## src/rtl/pulse_shaper_array.sv

```systemverilog
// Multi-channel pulse shaper: sync + edge detect, fixed-width pulse, dead time, accept/reject counters.
// Latency: input first sampled high at edge E0 -> pulse/busy high from edge E(SYNC_STAGES).
// Backpressure: none; edges arriving while a channel is busy are counted as rejects and otherwise dropped.
module pulse_shaper_array #(
    parameter int N_CH        = 4,
    parameter int CNT_W       = 8,
    parameter int SYNC_STAGES = 2,
    parameter int EVT_W       = 32
) (
    input  logic                    clk,
    input  logic                    rst,
    input  logic [N_CH-1:0]         channel,
    input  logic [N_CH-1:0]         enable,
    input  logic [CNT_W-1:0]        pulse_width,
    input  logic [CNT_W-1:0]        dead_time,
    input  logic                    paralyzable,
    input  logic                    cnt_clear,
    output logic [N_CH-1:0]         pulse,
    output logic [N_CH-1:0]         busy,
    output logic [N_CH*EVT_W-1:0]   accept_cnt,
    output logic [N_CH*EVT_W-1:0]   reject_cnt
);

    typedef enum logic [1:0] {
        IDLE  = 2'd0,
        PULSE = 2'd1,
        DEAD  = 2'd2
    } state_t;

    localparam logic [CNT_W-1:0] CNT_ONE = {{(CNT_W-1){1'b0}}, 1'b1};
    localparam logic [EVT_W-1:0] EVT_ONE = {{(EVT_W-1){1'b0}}, 1'b1};

    // Effective timing shared by all channels: width at least 1, dead window never shorter than the pulse.
    logic [CNT_W-1:0] pw_eff;
    logic [CNT_W-1:0] dt_eff;

    assign pw_eff = (pulse_width == '0) ? CNT_ONE : pulse_width;
    assign dt_eff = (dead_time < pw_eff) ? pw_eff : dead_time;

    for (genvar i = 0; i < N_CH; i++) begin : g_ch
        logic [SYNC_STAGES-1:0] sync_q;
        logic                   hist_q;
        logic                   edge_det;
        logic                   hit;
        logic                   restart;

        state_t                 state_q, state_d;
        logic [CNT_W-1:0]       pw_cnt_q, pw_cnt_d;
        logic [CNT_W-1:0]       dt_cnt_q, dt_cnt_d;
        logic [CNT_W-1:0]       pw_lat_q, pw_lat_d;
        logic [CNT_W-1:0]       dt_lat_q, dt_lat_d;
        logic                   par_lat_q, par_lat_d;
        logic                   pulse_q, pulse_d;
        logic                   busy_q, busy_d;
        logic                   acc_inc;
        logic                   rej_inc;
        logic [EVT_W-1:0]       acc_q, acc_d;
        logic [EVT_W-1:0]       rej_q, rej_d;

        // Synchroniser chain plus one-cycle history of the synchronised level for rising-edge detect.
        always_ff @(posedge clk) begin
            if (rst) begin
                sync_q <= '0;
                hist_q <= 1'b0;
            end else begin
                sync_q <= {sync_q[SYNC_STAGES-2:0], channel[i]};
                hist_q <= sync_q[SYNC_STAGES-1];
            end
        end

        assign edge_det = sync_q[SYNC_STAGES-1] & ~hist_q;
        assign hit      = edge_det & enable[i];
        assign restart  = hit & par_lat_q;

        // Next-state logic: dt_cnt counts cycles since the (possibly restarted) window start, pw_cnt since pulse rise.
        always_comb begin
            state_d   = state_q;
            pw_cnt_d  = pw_cnt_q;
            dt_cnt_d  = dt_cnt_q;
            pw_lat_d  = pw_lat_q;
            dt_lat_d  = dt_lat_q;
            par_lat_d = par_lat_q;
            acc_inc   = 1'b0;
            rej_inc   = 1'b0;
            case (state_q)
                IDLE: begin
                    if (hit) begin
                        state_d   = PULSE;
                        pw_cnt_d  = CNT_ONE;
                        dt_cnt_d  = CNT_ONE;
                        pw_lat_d  = pw_eff;
                        dt_lat_d  = dt_eff;
                        par_lat_d = paralyzable;
                        acc_inc   = 1'b1;
                    end
                end
                PULSE, DEAD: begin
                    rej_inc = hit;
                    if (!restart && (dt_cnt_q == dt_lat_q)) begin
                        state_d = IDLE;
                    end else begin
                        dt_cnt_d = restart ? CNT_ONE : (dt_cnt_q + CNT_ONE);
                        if (state_q == PULSE) begin
                            if (pw_cnt_q == pw_lat_q) begin
                                state_d = DEAD;
                            end else begin
                                pw_cnt_d = pw_cnt_q + CNT_ONE;
                            end
                        end
                    end
                end
                default: state_d = IDLE;
            endcase
            pulse_d = (state_d == PULSE);
            busy_d  = (state_d != IDLE);
        end

        // FSM, timers, latched parameters and registered outputs.
        always_ff @(posedge clk) begin
            if (rst) begin
                state_q   <= IDLE;
                pw_cnt_q  <= '0;
                dt_cnt_q  <= '0;
                pw_lat_q  <= '0;
                dt_lat_q  <= '0;
                par_lat_q <= 1'b0;
                pulse_q   <= 1'b0;
                busy_q    <= 1'b0;
            end else begin
                state_q   <= state_d;
                pw_cnt_q  <= pw_cnt_d;
                dt_cnt_q  <= dt_cnt_d;
                pw_lat_q  <= pw_lat_d;
                dt_lat_q  <= dt_lat_d;
                par_lat_q <= par_lat_d;
                pulse_q   <= pulse_d;
                busy_q    <= busy_d;
            end
        end

        // Saturating event counters; a clear in the same cycle as an event discards the event.
        always_comb begin
            acc_d = acc_q;
            rej_d = rej_q;
            if (cnt_clear) begin
                acc_d = '0;
                rej_d = '0;
            end else begin
                if (acc_inc && (acc_q != {EVT_W{1'b1}})) acc_d = acc_q + EVT_ONE;
                if (rej_inc && (rej_q != {EVT_W{1'b1}})) rej_d = rej_q + EVT_ONE;
            end
        end

        // Counter registers.
        always_ff @(posedge clk) begin
            if (rst) begin
                acc_q <= '0;
                rej_q <= '0;
            end else begin
                acc_q <= acc_d;
                rej_q <= rej_d;
            end
        end

        assign pulse[i]                     = pulse_q;
        assign busy[i]                      = busy_q;
        assign accept_cnt[i*EVT_W +: EVT_W] = acc_q;
        assign reject_cnt[i*EVT_W +: EVT_W] = rej_q;
    end

endmodule

```

## config.mk

```make
export PLATFORM = ihp-sg13g2
export DESIGN_NAME = pulse_shaper_array
export DESIGN_NICKNAME = d
export VERILOG_FILES = /design/src/rtl/pulse_shaper_array.sv
export SDC_FILE = /design/constraint.sdc
export NUM_CORES = 1
export LEC_CHECK = 0
export BUFFER_PORTS_ARGS = -buffer_cell sg13g2_buf_2
export CAP_MARGIN = 20
export CORE_UTILIZATION = 63
export DETAILED_ROUTE_END_ITERATION = 16
export GPL_TIMING_DRIVEN = 0
export HOLD_SLACK_MARGIN = 0.15
export PLACE_DENSITY = 0.88
export SLEW_MARGIN = 10
export SYNTH_ARGS = -nofsm -noshare
export SYNTH_HDL_FRONTEND = slang
export SYNTH_SLANG_ARGS = --single-unit
```

## constraint.sdc

```tcl
create_clock -name clk -period 5.2 [get_ports clk]
set_clock_uncertainty 0.2 [all_clocks]
set_input_delay 0 -clock clk [delete_from_list [all_inputs] [get_ports clk]]
set_output_delay 0 -clock clk [all_outputs]
set_load 0.03 [all_outputs]
```

## ihp-sg13g2_excerpts/config.mk

```make
# Excerpt of ihp-sg13g2/config.mk
# A value set with ?= is a default, which the design's own settings replace.
export DONT_USE_CELLS += \
sg13g2_lgcp_1 \
sg13g2_sighold \
sg13g2_slgcp_1 \
sg13g2_dfrbp_2
export IO_PLACER_V ?= Metal2
export IO_PLACER_H ?= Metal3
export CORE_MARGIN ?= 17.5
export PLACE_DENSITY ?= 0.65
export MIN_ROUTING_LAYER    ?= Metal2
export MAX_ROUTING_LAYER    ?= Metal5
```

## ihp-sg13g2_excerpts/tech.lef

```lef
# Excerpt of ihp-sg13g2/lef/sg13g2_tech.lef
LAYER Metal1
  TYPE ROUTING ;
  DIRECTION HORIZONTAL ;
  PITCH 0.42 ;
  WIDTH 0.16 ;
END Metal1
LAYER Metal2
  TYPE ROUTING ;
  DIRECTION VERTICAL ;
  PITCH 0.48 ;
  WIDTH 0.20 ;
END Metal2
LAYER Metal3
  TYPE ROUTING ;
  DIRECTION HORIZONTAL ;
  PITCH 0.42 ;
  WIDTH 0.20 ;
END Metal3
LAYER Metal4
  TYPE ROUTING ;
  DIRECTION VERTICAL ;
  PITCH 0.48 ;
  WIDTH 0.20 ;
END Metal4
LAYER Metal5
  TYPE ROUTING ;
  DIRECTION HORIZONTAL ;
  PITCH 0.42 ;
  WIDTH 0.20 ;
END Metal5
# Excerpt of ihp-sg13g2/lef/sg13g2_stdcell.lef
SITE CoreSite
  CLASS CORE ;
  SIZE 0.48 BY 3.78 ;
END CoreSite
```

## ihp-sg13g2_excerpts/setRC.tcl

```tcl
# Excerpt of ihp-sg13g2/setRC.tcl
# Resistance in kohm and capacitance in pF, per um of wire. Final timing uses extracted values instead.
set_layer_rc -layer Metal2 -resistance 2.53519E-03 -capacitance 1.69121E-04
set_layer_rc -layer Metal3 -resistance 1.54329E-03 -capacitance 1.82832E-04
set_layer_rc -layer Metal4 -resistance 6.31424E-04 -capacitance 1.66454E-04
set_layer_rc -layer Metal5 -resistance 6.84051E-04 -capacitance 8.57431E-05
set_wire_rc -signal -resistance 2.07259E-03 -capacitance 1.73072E-04
set_wire_rc -clock -resistance 2.48603E-03 -capacitance 1.44812E-04
```

## ihp-sg13g2_excerpts/cells.lib

```liberty
/* Parts of the Liberty data used for synthesis and timing (excerpt, values as in the source). It
   holds, for a selection of cell families, the type with the most instances after synthesis of run
   1. Some cells of the worst setup path after layout of run 1 are included. Some of that path's
   arcs have their delay table, with only the index points near the path's slews and loads. Of an
   arc's conditions, only those that set its delay on the path are kept. Everything else is left
   out. */
/* ihp-sg13g2/lib/sg13g2_stdcell_typ_1p20V_25C.lib */
library (sg13g2_stdcell_typ_1p20V_25C) {
  delay_model : table_lookup;
  capacitive_load_unit (1,pf);
  leakage_power_unit : "1pW";
  time_unit : "1ns";
  voltage_unit : "1V";
  nom_temperature : 25;
  nom_voltage : 1.2;
  operating_conditions (sg13g2_stdcell_typ_1p20V_25C) {
    process : 1;
    temperature : 25;
    voltage : 1.2;
  }
  lu_table_template (TIMING_DELAY_7x7ds1) {
    variable_1 : input_net_transition;
    variable_2 : total_output_net_capacitance;
  }
  cell (sg13g2_a21oi_1) {
    area : 9.072;
    pin (Y) {
      direction : "output";
      function : "!((A1*A2)+B1)";
      timing () {
        related_pin : "A1";
        timing_sense : negative_unate;
        timing_type : combinational;
        cell_fall (TIMING_DELAY_7x7ds1) {
          index_1 ("0.0186, 0.0966");
          index_2 ("0.001, 0.0234");
          values ( \
            "0.0394872, 0.134277", \
            "0.0686326, 0.176287" \
          );
        }
      }
    }
    pin (A1) {
      direction : "input";
      capacitance : 0.00301392;
      rise_capacitance : 0.00298592;
      fall_capacitance : 0.00304192;
    }
    pin (A2) {
      direction : "input";
      capacitance : 0.00304949;
      rise_capacitance : 0.00309582;
      fall_capacitance : 0.00300316;
    }
    pin (B1) {
      direction : "input";
      capacitance : 0.00287829;
      rise_capacitance : 0.0029488;
      fall_capacitance : 0.00280779;
    }
  }
  cell (sg13g2_buf_1) {
    area : 7.2576;
    cell_leakage_power : 110.317;
    pin (X) {
      direction : "output";
      function : "A";
    }
    pin (A) {
      direction : "input";
      capacitance : 0.00226339;
      rise_capacitance : 0.00229273;
      fall_capacitance : 0.00223405;
    }
  }
  cell (sg13g2_buf_2) {
    area : 9.072;
    pin (X) {
      direction : "output";
      function : "A";
      timing () {
        related_pin : "A";
        timing_sense : positive_unate;
        timing_type : combinational;
        cell_rise (TIMING_DELAY_7x7ds1) {
          index_1 ("0.0186, 0.0966");
          index_2 ("0.001, 0.0468");
          values ( \
            "0.0560683, 0.126202", \
            "0.0935084, 0.164723" \
          );
        }
      }
    }
    pin (A) {
      direction : "input";
      capacitance : 0.00261926;
      rise_capacitance : 0.002663;
      fall_capacitance : 0.00257552;
    }
  }
  cell (sg13g2_dfrbpq_1) {
    area : 48.9888;
    cell_leakage_power : 510.516;
    pin (Q) {
      direction : "output";
      function : "IQ";
    }
    pin (CLK) {
      direction : "input";
      capacitance : 0.00276968;
      rise_capacitance : 0.00296935;
      fall_capacitance : 0.00253673;
    }
    pin (D) {
      direction : "input";
      capacitance : 0.00141962;
      rise_capacitance : 0.00140953;
      fall_capacitance : 0.00142972;
    }
    pin (RESET_B) {
      direction : "input";
      capacitance : 0.00508666;
      rise_capacitance : 0.00509659;
      fall_capacitance : 0.00507838;
    }
    ff (IQ,IQN) {
      clear : "RESET_B'";
      clocked_on : "CLK";
      next_state : "D";
    }
  }
  cell (sg13g2_dlygate4sd3_1) {
    area : 16.3296;
    pin (X) {
      direction : "output";
      function : "A";
      timing () {
        related_pin : "A";
        timing_sense : positive_unate;
        timing_type : combinational;
        cell_fall (TIMING_DELAY_7x7ds1) {
          index_1 ("0.0186, 0.0966");
          index_2 ("0.001, 0.0234");
          values ( \
            "0.35893, 0.437052", \
            "0.402075, 0.480173" \
          );
        }
      }
    }
    pin (A) {
      direction : "input";
      capacitance : 0.00150175;
      rise_capacitance : 0.00148316;
      fall_capacitance : 0.00152035;
    }
  }
  cell (sg13g2_nand2_1) {
    area : 7.2576;
    cell_leakage_power : 81.2456;
    pin (Y) {
      direction : "output";
      function : "!(A*B)";
    }
    pin (A) {
      direction : "input";
      capacitance : 0.00288593;
      rise_capacitance : 0.00292764;
      fall_capacitance : 0.00284422;
    }
    pin (B) {
      direction : "input";
      capacitance : 0.00297812;
      rise_capacitance : 0.00309603;
      fall_capacitance : 0.0028602;
    }
  }
  cell (sg13g2_nand2b_1) {
    area : 9.072;
    pin (Y) {
      direction : "output";
      function : "!(!A_N*B)";
      timing () {
        related_pin : "A_N";
        timing_sense : positive_unate;
        timing_type : combinational;
        cell_rise (TIMING_DELAY_7x7ds1) {
          index_1 ("0.174, 0.3294");
          index_2 ("0.001, 0.0234, 0.039");
          values ( \
            "0.106475, 0.173123, 0.216762", \
            "0.136113, 0.205001, 0.248552" \
          );
        }
      }
    }
    pin (A_N) {
      direction : "input";
      capacitance : 0.00224218;
      rise_capacitance : 0.0022721;
      fall_capacitance : 0.00221226;
    }
    pin (B) {
      direction : "input";
      capacitance : 0.00302537;
      rise_capacitance : 0.00314371;
      fall_capacitance : 0.00290704;
    }
  }
  cell (sg13g2_nor2_1) {
    area : 7.2576;
    cell_leakage_power : 82.9235;
    pin (Y) {
      direction : "output";
      function : "!(A+B)";
    }
    pin (A) {
      direction : "input";
      capacitance : 0.00304068;
      rise_capacitance : 0.00301218;
      fall_capacitance : 0.00306918;
    }
    pin (B) {
      direction : "input";
      capacitance : 0.00291906;
      rise_capacitance : 0.00299277;
      fall_capacitance : 0.00284534;
    }
  }
  cell (sg13g2_nor3_1) {
    area : 9.072;
    pin (Y) {
      direction : "output";
      function : "!(A+B+C)";
      timing () {
        related_pin : "B";
        timing_sense : negative_unate;
        timing_type : combinational;
        cell_rise (TIMING_DELAY_7x7ds1) {
          index_1 ("0.0186, 0.0966");
          index_2 ("0.001, 0.0234");
          values ( \
            "0.0713288, 0.270165", \
            "0.0964829, 0.298894" \
          );
        }
      }
    }
    pin (A) {
      direction : "input";
      capacitance : 0.00301098;
      rise_capacitance : 0.00297013;
      fall_capacitance : 0.00305182;
    }
    pin (B) {
      direction : "input";
      capacitance : 0.00302226;
      rise_capacitance : 0.00301265;
      fall_capacitance : 0.00303188;
    }
    pin (C) {
      direction : "input";
      capacitance : 0.00289876;
      rise_capacitance : 0.00297618;
      fall_capacitance : 0.00282134;
    }
  }
  cell (sg13g2_o21ai_1) {
    area : 9.072;
    pin (Y) {
      direction : "output";
      function : "!((A1+A2)*B1)";
      timing () {
        related_pin : "A2";
        timing_sense : negative_unate;
        timing_type : combinational;
        cell_rise (TIMING_DELAY_7x7ds1) {
          index_1 ("0.0186, 0.0966");
          index_2 ("0.001, 0.0234");
          values ( \
            "0.0584838, 0.216364", \
            "0.0878974, 0.251992" \
          );
        }
      }
      timing () {
        related_pin : "B1";
        timing_sense : negative_unate;
        timing_type : combinational;
        when : "(!A1 * A2)";
        cell_fall (TIMING_DELAY_7x7ds1) {
          index_1 ("0.0186, 0.0966, 0.174");
          index_2 ("0.001, 0.0234");
          values ( \
            "0.0305325, 0.125421", \
            "0.0513187, 0.164905", \
            "0.0623565, 0.198658" \
          );
        }
      }
    }
    pin (A1) {
      direction : "input";
      capacitance : 0.00337155;
      rise_capacitance : 0.00346418;
      fall_capacitance : 0.00327892;
    }
    pin (A2) {
      direction : "input";
      capacitance : 0.0033406;
      rise_capacitance : 0.00352754;
      fall_capacitance : 0.00315366;
    }
    pin (B1) {
      direction : "input";
      capacitance : 0.00320963;
      rise_capacitance : 0.00329962;
      fall_capacitance : 0.00311964;
    }
  }
}
```

Cells and area after synthesis of run 1, for the excerpt's cell types
{"cell_type": "dfrbpq_1", "n": 412, "total_area_um2": 20183.4}
{"cell_type": "nor2_1", "n": 367, "total_area_um2": 2663.5}
{"cell_type": "buf_1", "n": 192, "total_area_um2": 1393.5}
{"cell_type": "nand2_1", "n": 183, "total_area_um2": 1328.1}
{"cell_type": "a21oi_1", "n": 128, "total_area_um2": 1161.2}
{"cell_type": "nor3_1", "n": 102, "total_area_um2": 925.3}
{"cell_type": "o21ai_1", "n": 87, "total_area_um2": 789.3}
{"cell_type": "buf_2", "n": 81, "total_area_um2": 734.8}
{"cell_type": "nand2b_1", "n": 33, "total_area_um2": 299.4}
{"cell_type": "other types (26)", "n": 908, "total_area_um2": 10893.5}
{"cell_type": "all cells", "n": 2493, "total_area_um2": 40372.0}

Worst setup path after layout of run 1, arc by arc
With extracted wires. A load is pins plus wire; the timer also models wire resistance, so a delay can differ from the table's value at that load.
{"block": "layout_launch", "path_type": "input -> register", "input_arrival_ns": 0.0000}
{"cell_type": "dlygate4sd3_1", "arc": "A to X", "edges": "rise to rise", "wire_delay_in_ns": 0.0001, "input_slew_ns": 0.0001, "fanout": 1, "load_cap_pF": 0.0073, "arc_delay_ns": 0.3574}
{"cell_type": "buf_2", "arc": "A to X", "edges": "rise to rise", "wire_delay_in_ns": 0.0001, "input_slew_ns": 0.0497, "fanout": 3, "load_cap_pF": 0.0303, "arc_delay_ns": 0.1156}
{"cell_type": "dlygate4sd3_1", "arc": "A to X", "edges": "rise to rise", "wire_delay_in_ns": 0.0005, "input_slew_ns": 0.0714, "fanout": 1, "load_cap_pF": 0.0103, "arc_delay_ns": 0.4049}
{"cell_type": "buf_1", "arc": "A to X", "edges": "rise to rise", "wire_delay_in_ns": 0.0002, "input_slew_ns": 0.0610, "fanout": 3, "load_cap_pF": 0.0199, "arc_delay_ns": 0.1234}
{"cell_type": "buf_1", "arc": "A to X", "edges": "rise to rise", "wire_delay_in_ns": 0.0002, "input_slew_ns": 0.0890, "fanout": 8, "load_cap_pF": 0.0470, "arc_delay_ns": 0.2107}
{"cell_type": "nand2b_1", "arc": "A_N to Y", "edges": "rise to rise", "wire_delay_in_ns": 0.0016, "input_slew_ns": 0.1961, "fanout": 2, "load_cap_pF": 0.0135, "arc_delay_ns": 0.1479}
{"cell_type": "nor2b_1", "arc": "B_N to Y", "edges": "rise to rise", "wire_delay_in_ns": 0.0001, "input_slew_ns": 0.0848, "fanout": 1, "load_cap_pF": 0.0081, "arc_delay_ns": 0.1418}
{"cell_type": "o21ai_1", "arc": "B1 to Y", "edges": "rise to fall", "wire_delay_in_ns": 0.0001, "input_slew_ns": 0.0965, "fanout": 1, "load_cap_pF": 0.0046, "arc_delay_ns": 0.0694}
{"cell_type": "o21ai_1", "arc": "A2 to Y", "edges": "fall to rise", "wire_delay_in_ns": 0.0000, "input_slew_ns": 0.0554, "fanout": 2, "load_cap_pF": 0.0099, "arc_delay_ns": 0.1360}
{"cell_type": "a21o_1", "arc": "A1 to X", "edges": "rise to rise", "wire_delay_in_ns": 0.0002, "input_slew_ns": 0.1359, "fanout": 1, "load_cap_pF": 0.0044, "arc_delay_ns": 0.1405}
{"cell_type": "dlygate4sd3_1", "arc": "A to X", "edges": "rise to rise", "wire_delay_in_ns": 0.0000, "input_slew_ns": 0.0357, "fanout": 1, "load_cap_pF": 0.0087, "arc_delay_ns": 0.3805}
{"cell_type": "buf_2", "arc": "A to X", "edges": "rise to rise", "wire_delay_in_ns": 0.0002, "input_slew_ns": 0.0546, "fanout": 6, "load_cap_pF": 0.0337, "arc_delay_ns": 0.1235}
{"cell_type": "a21oi_1", "arc": "A1 to Y", "edges": "rise to fall", "wire_delay_in_ns": 0.0004, "input_slew_ns": 0.0780, "fanout": 1, "load_cap_pF": 0.0067, "arc_delay_ns": 0.0883}
{"cell_type": "dlygate4sd3_1", "arc": "A to X", "edges": "fall to fall", "wire_delay_in_ns": 0.0001, "input_slew_ns": 0.0706, "fanout": 1, "load_cap_pF": 0.0048, "arc_delay_ns": 0.4008}
{"cell_type": "nor3_1", "arc": "B to Y", "edges": "fall to rise", "wire_delay_in_ns": 0.0000, "input_slew_ns": 0.0418, "fanout": 1, "load_cap_pF": 0.0031, "arc_delay_ns": 0.0973}
{"cell_type": "dlygate4sd3_1", "arc": "A to X", "edges": "rise to rise", "wire_delay_in_ns": 0.0000, "input_slew_ns": 0.0857, "fanout": 1, "load_cap_pF": 0.0022, "arc_delay_ns": 0.3841}
{"block": "layout_path_end", "t_arrival_ns": 3.3262, "required_ns": 5.2357, "path_slack_ns": 1.9095}

==> results of run 1 <==
-- layer usage --
layer	global-route usage	up-vias	part of all wire
Metal5	0	-	0.0023
Metal1	-	10070	-
Metal2	0.3691	9221	0.52
Metal3	0.2032	930	0.40
Metal4	0.01070	27	0.070
-- worst register-to-register path, stage by stage (launching register included) --
cell	delay, ns
dfrbpq_1	0.23
buf_8	0.11
and4_1	0.14
buf_2	0.09
and4_1	0.19
nand4_1	0.21
o21ai_1	0.14
buf_2	0.12
buf_1	0.18
nor3_1	0.10
nor3_1	0.11
dlygate4sd3_1	0.38
-- layout make-up --
| cell class | count | area, um2 | area share |
|---|---|---|---|
| Multi-Input combinational cell | 1697 | 17020 | 0.3298 |
| Clock buffer | 65 | 2752 | 0.05333 |
| Timing Repair Buffer | 513 | 5496 | 0.1065 |
| Clock inverter | 1 | 10.89 | 0.0002109 |
| Tie cell | 412 | 2990 | 0.05793 |
| Buffer | 305 | 2732 | 0.05294 |
| Sequential cell | 412 | 20180 | 0.3910 |
| Inverter | 78 | 424.6 | 0.008226 |
-- cell families (layout without fill, tap and decap cells) --
kind of cell | Yosys count | after routing | share of synthesized area
AO/OA/AOI/OAI | 228 | 228 | 0.05231
XOR/XNOR | 316 | 316 | 0.1136
buffers and inverters | 383 | 962 | 0.07820
flip-flops | 412 | 412 | 0.4999
multiplexers | 5 | 5 | 0.002247
other | 1 | 412 | 0.0001798
AND/OR/NAND/NOR | 1148 | 1148 | 0.2535
-- path summary, 6_finish.rpt --
path / from / end / slack (ns) / cells past startpoint
max: pulse_width[4] / g_ch[2].dt_lat_q[3]$_SDFFE_PP0P_ / 1.91 / 16
min: g_ch[0].pw_cnt_q[6]$_SDFFE_PP0P_ / g_ch[0].pw_cnt_q[6]$_SDFFE_PP0P_ / 0.14 / 2
max reg2reg: g_ch[0].acc_q[1]$_SDFFE_PP0P_ / g_ch[0].acc_q[8]$_SDFFE_PP0P_ / 2.90 / 11
min reg2reg: g_ch[0].pw_cnt_q[6]$_SDFFE_PP0P_ / g_ch[0].pw_cnt_q[6]$_SDFFE_PP0P_ / 0.14 / 2
-- state kept, by name, summed over array words and instances (netlist names) --
signal / count
g_ch.dt_lat_q: 32
g_ch.pw_lat_q: 32
g_ch.state_q: 6
g_ch.pulse_q: 2
g_ch.hist_q: 4
g_ch.sync_q: 8
g_ch.busy_q: 4
g_ch.pw_cnt_q: 32
g_ch.rej_q: 128
g_ch.acc_q: 128
g_ch.par_lat_q: 4
g_ch.dt_cnt_q: 32
-- power by group --
part / switching, W / internal, W
Sequential: 0.00000860 / 0.00432
Combinational: 0.000181 / 0.0000952
Clock: 0.000930 / 0.00168
Total: 0.00112 / 0.00610
-- through the flow --
step,cell area (um2),instances
3_5_place_dp,46580,3278
5_1_grt,51610,3483
2_1_floorplan,43360,2904
3_3_place_gp,45910,3186
6_report,51610,3483
4_1_cts,51610,3483
-- placed cells by master, fill, tap and decap left out, drive strengths merged --
cell / n
inv: 79
nor2b: 32
nand2b: 33
nand2: 183
and3: 27
nor3: 109
mux2: 5
o21ai: 87
nand3: 126
a21o: 5
a221oi: 3
a22oi: 5
and4: 29
dlygate4sd3: 139
xor2: 161
or4: 12
tiehi: 412
or2: 10
xnor2: 155
dfrbpq: 412
or3: 18
a21oi: 128
nor4: 50
nand3b: 10
and2: 46
buf: 744
nor2: 374
nand4: 89
==> results.json, run 1 <==
{
  "yosysWarningCount": 1,
  "start_kind": "input pin",
  "cts_hold_repair.buffers": 139,
  "synthCells": 2493,
  "whs_ns": 0.1440,
  "synth_ff_type": "dfrbpq_1",
  "insertion_delay_ns": 0.35,
  "drv_fanout": 0,
  "slowest_stage": "dlygate4sd3_1",
  "worstMarginPinSlew_ns": 0.5374,
  "routed_via_density": 5.813,
  "synth_top_area_share": 0.4999,
  "place_ws_ns": 2.907,
  "drtAntennaViolNets": 0,
  "drv_slew": 0,
  "core_region_area_mm2": 0.06299,
  "die_y_um": 288.1,
  "io_buffers": 282,
  "end_kind": "flop",
  "syn_area_per_cell_um2": 16.19,
  "nets": 3508,
  "ctsResizeCount": 0,
  "fmax_mhz": 303.9,
  "gp_congestion": 0.5763,
  "initial_utilization": 0.6409,
  "dp_hpwl_um": 68110,
  "vdd_drop_max_mv": 3.524,
  "seq_area_frac_synth": 0.4999,
  "worst_slack_ns": 1.909,
  "cts.sinks": 412,
  "ys_top_cells_by_area": "dfrbpq_1 50%, nor2_1 6.6%, xor2_1 5.8%",
  "hold_viol": 0,
  "synth.cell_area_mm2": 0.04037,
  "cpMostUsedCell": "dlygate4sd3_1",
  "cp_num_buf_inv": 9,
  "metal4_length_um": 6425,
  "drt-total-wl_um": 92050,
  "cp_cell_sequence": "dlygate4sd3_1 > buf_2 > dlygate4sd3_1 > buf_1 > buf_1 > nand2b_1 > nor2b_1 > o21ai_1 > o21ai_1 > a21o_1 > dlygate4sd3_1 > buf_2 > a21oi_1 > dlygate4sd3_1 > nor3_1 > dlygate4sd3_1",
  "fill_cells": 2305,
  "status": "completed",
  "tap_cells": 0,
  "drt_iter0_drc": 1762,
  "grtUsageTotal": 0.1411,
  "die_w_um": 288.1,
  "grt_overflow": 0,
  "slew_headroom": 0.7857,
  "rsz0062_at_grt": "false",
  "drc": 0,
  "required_ns": 5.24,
  "setup_viol": 0,
  "route.metal3.wl_um": 37220,
  "htreeDepth": 3,
  "setup_tns_ns": 0,
  "ios": 292,
  "firstDrtPassIters": 5,
  "yosysMostFrequentCell": "dfrbpq_1",
  "cts_tree": "done",
  "antenna_cells": 0,
  "ys_types": 35,
  "cp_max_fo": 8,
  "die_area_mm2": 0.08303,
  "grt_pass1_vias": 19830,
  "clockRootBuffer": "buf_8",
  "cts_buffers": 61,
  "num_rows": 66,
  "leakagePower_nw": 1094,
  "p_total_w": 0.007219,
  "slowest_delay_ns": 0.40,
  "finalCritPeriodShare": 0.6328,
  "drive_gt1_frac": 0.1387,
  "clock_path_buffers": 3,
  "min-delay-path-class": "flop to flop",
  "cap_violations": 0,
  "area_growth_pct": 27.85,
  "fin_util": 0.8194,
  "cts_setup_buffers": 0,
  "grt_pass1_wl_um": 140800,
  "p_per_area_mw_per_mm2": 139.9,
  "crit_type": "input pin to flop",
  "vias": 20250,
  "synth_top_cell_by_area": "dfrbpq_1",
  "yosys_register_bits": 412,
  "wl_per_cell_um": 26.43,
  "post-route-min-period_ns": 3.291,
  "crit_family": "buffers and inverters",
  "grt_max_degree": 9,
  "wl_metal2_um": 48190,
  "yosys-top-cells-count": "412 x dfrbpq_1, 367 x nor2_1, 192 x buf_1, 183 x nand2_1, 161 x xor2_1",
  "clkTransAtPathRegs_ns": 0.03,
  "antenna_found_initial": 0,
  "crit_arrival_ns": 3.33
}
No activity file was read; power rests on OpenSTA's default activity.
==> inputs of run 2 (changes only) <==
CORE_UTILIZATION = 59   (was 63)
PLACE_DENSITY = 0.83   (was 0.88)
clock period = 3.4 ns   (was 5.2 ns; I/O delays follow)
==> results.json, run 2 (synthesis results as in run 1) <==
{
  "status": "completed",
  "vdd_drop_max_mv": 4.109,
  "die_w_um": 296.6,
  "routed_via_density": 5.665,
  "r2r_end": "g_ch[1].dt_lat_q[2]$_SDFFE_PP0P_",
  "rsz0062_at_grt": "false",
  "setup_viol": 0,
  "r2r_slack_ns": 1.02,
  "drtAntennaViolNets": 0,
  "area_growth_pct": 27.97,
  "drt-total-wl_um": 89630,
  "grt_pass1_wl_um": 137900,
  "r2r_start": "g_ch[1].hist_q$_SDFF_PP0_",
  "post-route-min-period_ns": 3.238,
  "clock_path_buffers": 3,
  "antenna_cells": 0,
  "clkTransAtPathRegs_ns": 0.03,
  "htreeDepth": 3,
  "end_kind": "flop",
  "p_per_area_mw_per_mm2": 213.5,
  "worstMarginPinSlew_ns": 0.3903,
  "die_y_um": 296.6,
  "min-delay-path-class": "flop to flop",
  "cts_buffers": 61,
  "drc": 0,
  "wl_per_cell_um": 25.71,
  "cts_setup_buffers": 0,
  "setup_tns_ns": 0,
  "slowest_stage": "dlygate4sd3_1",
  "drv_slew": 0,
  "largestRegisters": "g_ch.acc_q x128, g_ch.rej_q x128",
  "start_kind": "input pin",
  "layout_common_cells": "412 x dfrbpq_1, 412 x tiehi, 367 x nor2_1, 363 x buf_2, 284 x buf_1",
  "cts_tree": "done",
  "required_ns": 3.43,
  "cpMostUsedCell": "dlygate4sd3_1",
  "place_ws_ns": 1.084,
  "num_rows": 68,
  "r2r_cells": 10,
  "dp_hpwl_um": 68160,
  "ctsResizeCount": 0,
  "core_region_area_mm2": 0.06712,
  "fin_util": 0.7697,
  "grt_max_degree": 9,
  "crit_type": "input pin to flop",
  "hold_viol": 0,
  "grt_pass1_vias": 19440,
  "placed_cells": 3278,
  "drv_fanout": 0,
  "antenna_found_initial": 0,
  "ios": 292,
  "cts.sinks": 412,
  "finalCritPeriodShare": 0.9525,
  "clockRootBuffer": "buf_8",
  "cap_violations": 0,
  "leakagePower_nw": 1310,
  "slowest_delay_ns": 0.40,
  "tap_cells": 0,
  "grtUsageTotal": 0.1308,
  "crit_arrival_ns": 3.27,
  "die_area_mm2": 0.08796,
  "slew_headroom": 0.8443,
  "drive_gt1_frac": 0.1386,
  "nets": 3511,
  "io_buffers": 282,
  "cts_hold_repair.buffers": 142,
  "drt_iter0_drc": 1390,
  "cp_max_fo": 8,
  "vias": 19750,
  "whs_endpoint": "g_ch[1].acc_q[25]$_SDFFE_PP0P_",
  "worst_slack_ns": 0.1615,
  "cp_cell_sequence": "dlygate4sd3_1 > buf_2 > dlygate4sd3_1 > buf_1 > buf_1 > nand2b_1 > nor2b_1 > o21ai_1 > o21ai_1 > a21o_1 > dlygate4sd3_1 > buf_2 > buf_4 > a21oi_1 > dlygate4sd3_1 > nor3_1 > dlygate4sd3_1",
  "finalNonFillerCells": 3486,
  "grt_overflow": 0,
  "fmax_mhz": 308.8,
  "hp-start": "g_ch[1].acc_q[25]$_SDFFE_PP0P_",
  "hold_depth": 2,
  "initial_utilization": 0.6015,
  "gp_congestion": 0.5674,
  "cp-startpoint": "pulse_width[4]",
  "insertion_delay_ns": 0.35,
  "firstDrtPassIters": 5
}
[run 2: cell count changes in the layout (fill, tap and decap cells not counted)]
cell,before,now
dlygate4sd3_1,139,142
[run 2: layout make-up]
class	instances	area [um2]
clock inverters	1	10.89
multi-input cells	1697	17020
plain buffers	305	2732
flip-flops and latches	412	20180
fillers	2800	15460
tie cells	412	2990
clock buffers	65	2752
inverters	78	424.6
repair buffers	516	5545
[run 2: critical path: cells and delay by family]
family / cells / cell delay (ns)
buffers and inverters: 10 / 2.54
AOI/OAI and AO/OA: 4 / 0.40
and+or+nand+nor: 3 / 0.34
[run 2: stage by stage]
stage | cell area (um2) | hold slack (ns) | power, W
floorplan | 43360 | -0.1099 | 0.006899
global route | 51660 | 0.1572 | 0.01127
finish | 51660 | 0.1472 | 0.01103
global placement | 45910 | -0.04415 | 0.006983
detailed placement | 46580 | -0.03953 | 0.007019
CTS | 51660 | 0.1501 | 0.01103
[run 2: worst max-delay path by stage]
stage	end	slack, ns	cells past startpoint
floorplan	g_ch[1].acc_q[24]$_SDFFE_PP0P_	1.54	11
global placement	g_ch[1].acc_q[24]$_SDFFE_PP0P_	1.39	9
detailed placement	g_ch[0].acc_q[28]$_SDFFE_PP0P_	1.08	11
CTS	g_ch[1].dt_lat_q[2]$_SDFFE_PP0P_	0.26	17
global route	g_ch[1].dt_lat_q[2]$_SDFFE_PP0P_	0.07	17
finish	g_ch[1].dt_lat_q[2]$_SDFFE_PP0P_	0.16	17
[run 2: layer usage]
layer / global-route usage / wire (um)
Metal5: 0 / 143
Metal3: 0.1909 / 37200
Metal2: 0.3413 / 47860
Metal4: 0.007564 / 4420
[run 2: power by group]
group          switching (W)  internal [W]
registers          0.0000126       0.00661
clock network        0.00142       0.00257
logic               0.000270      0.000146
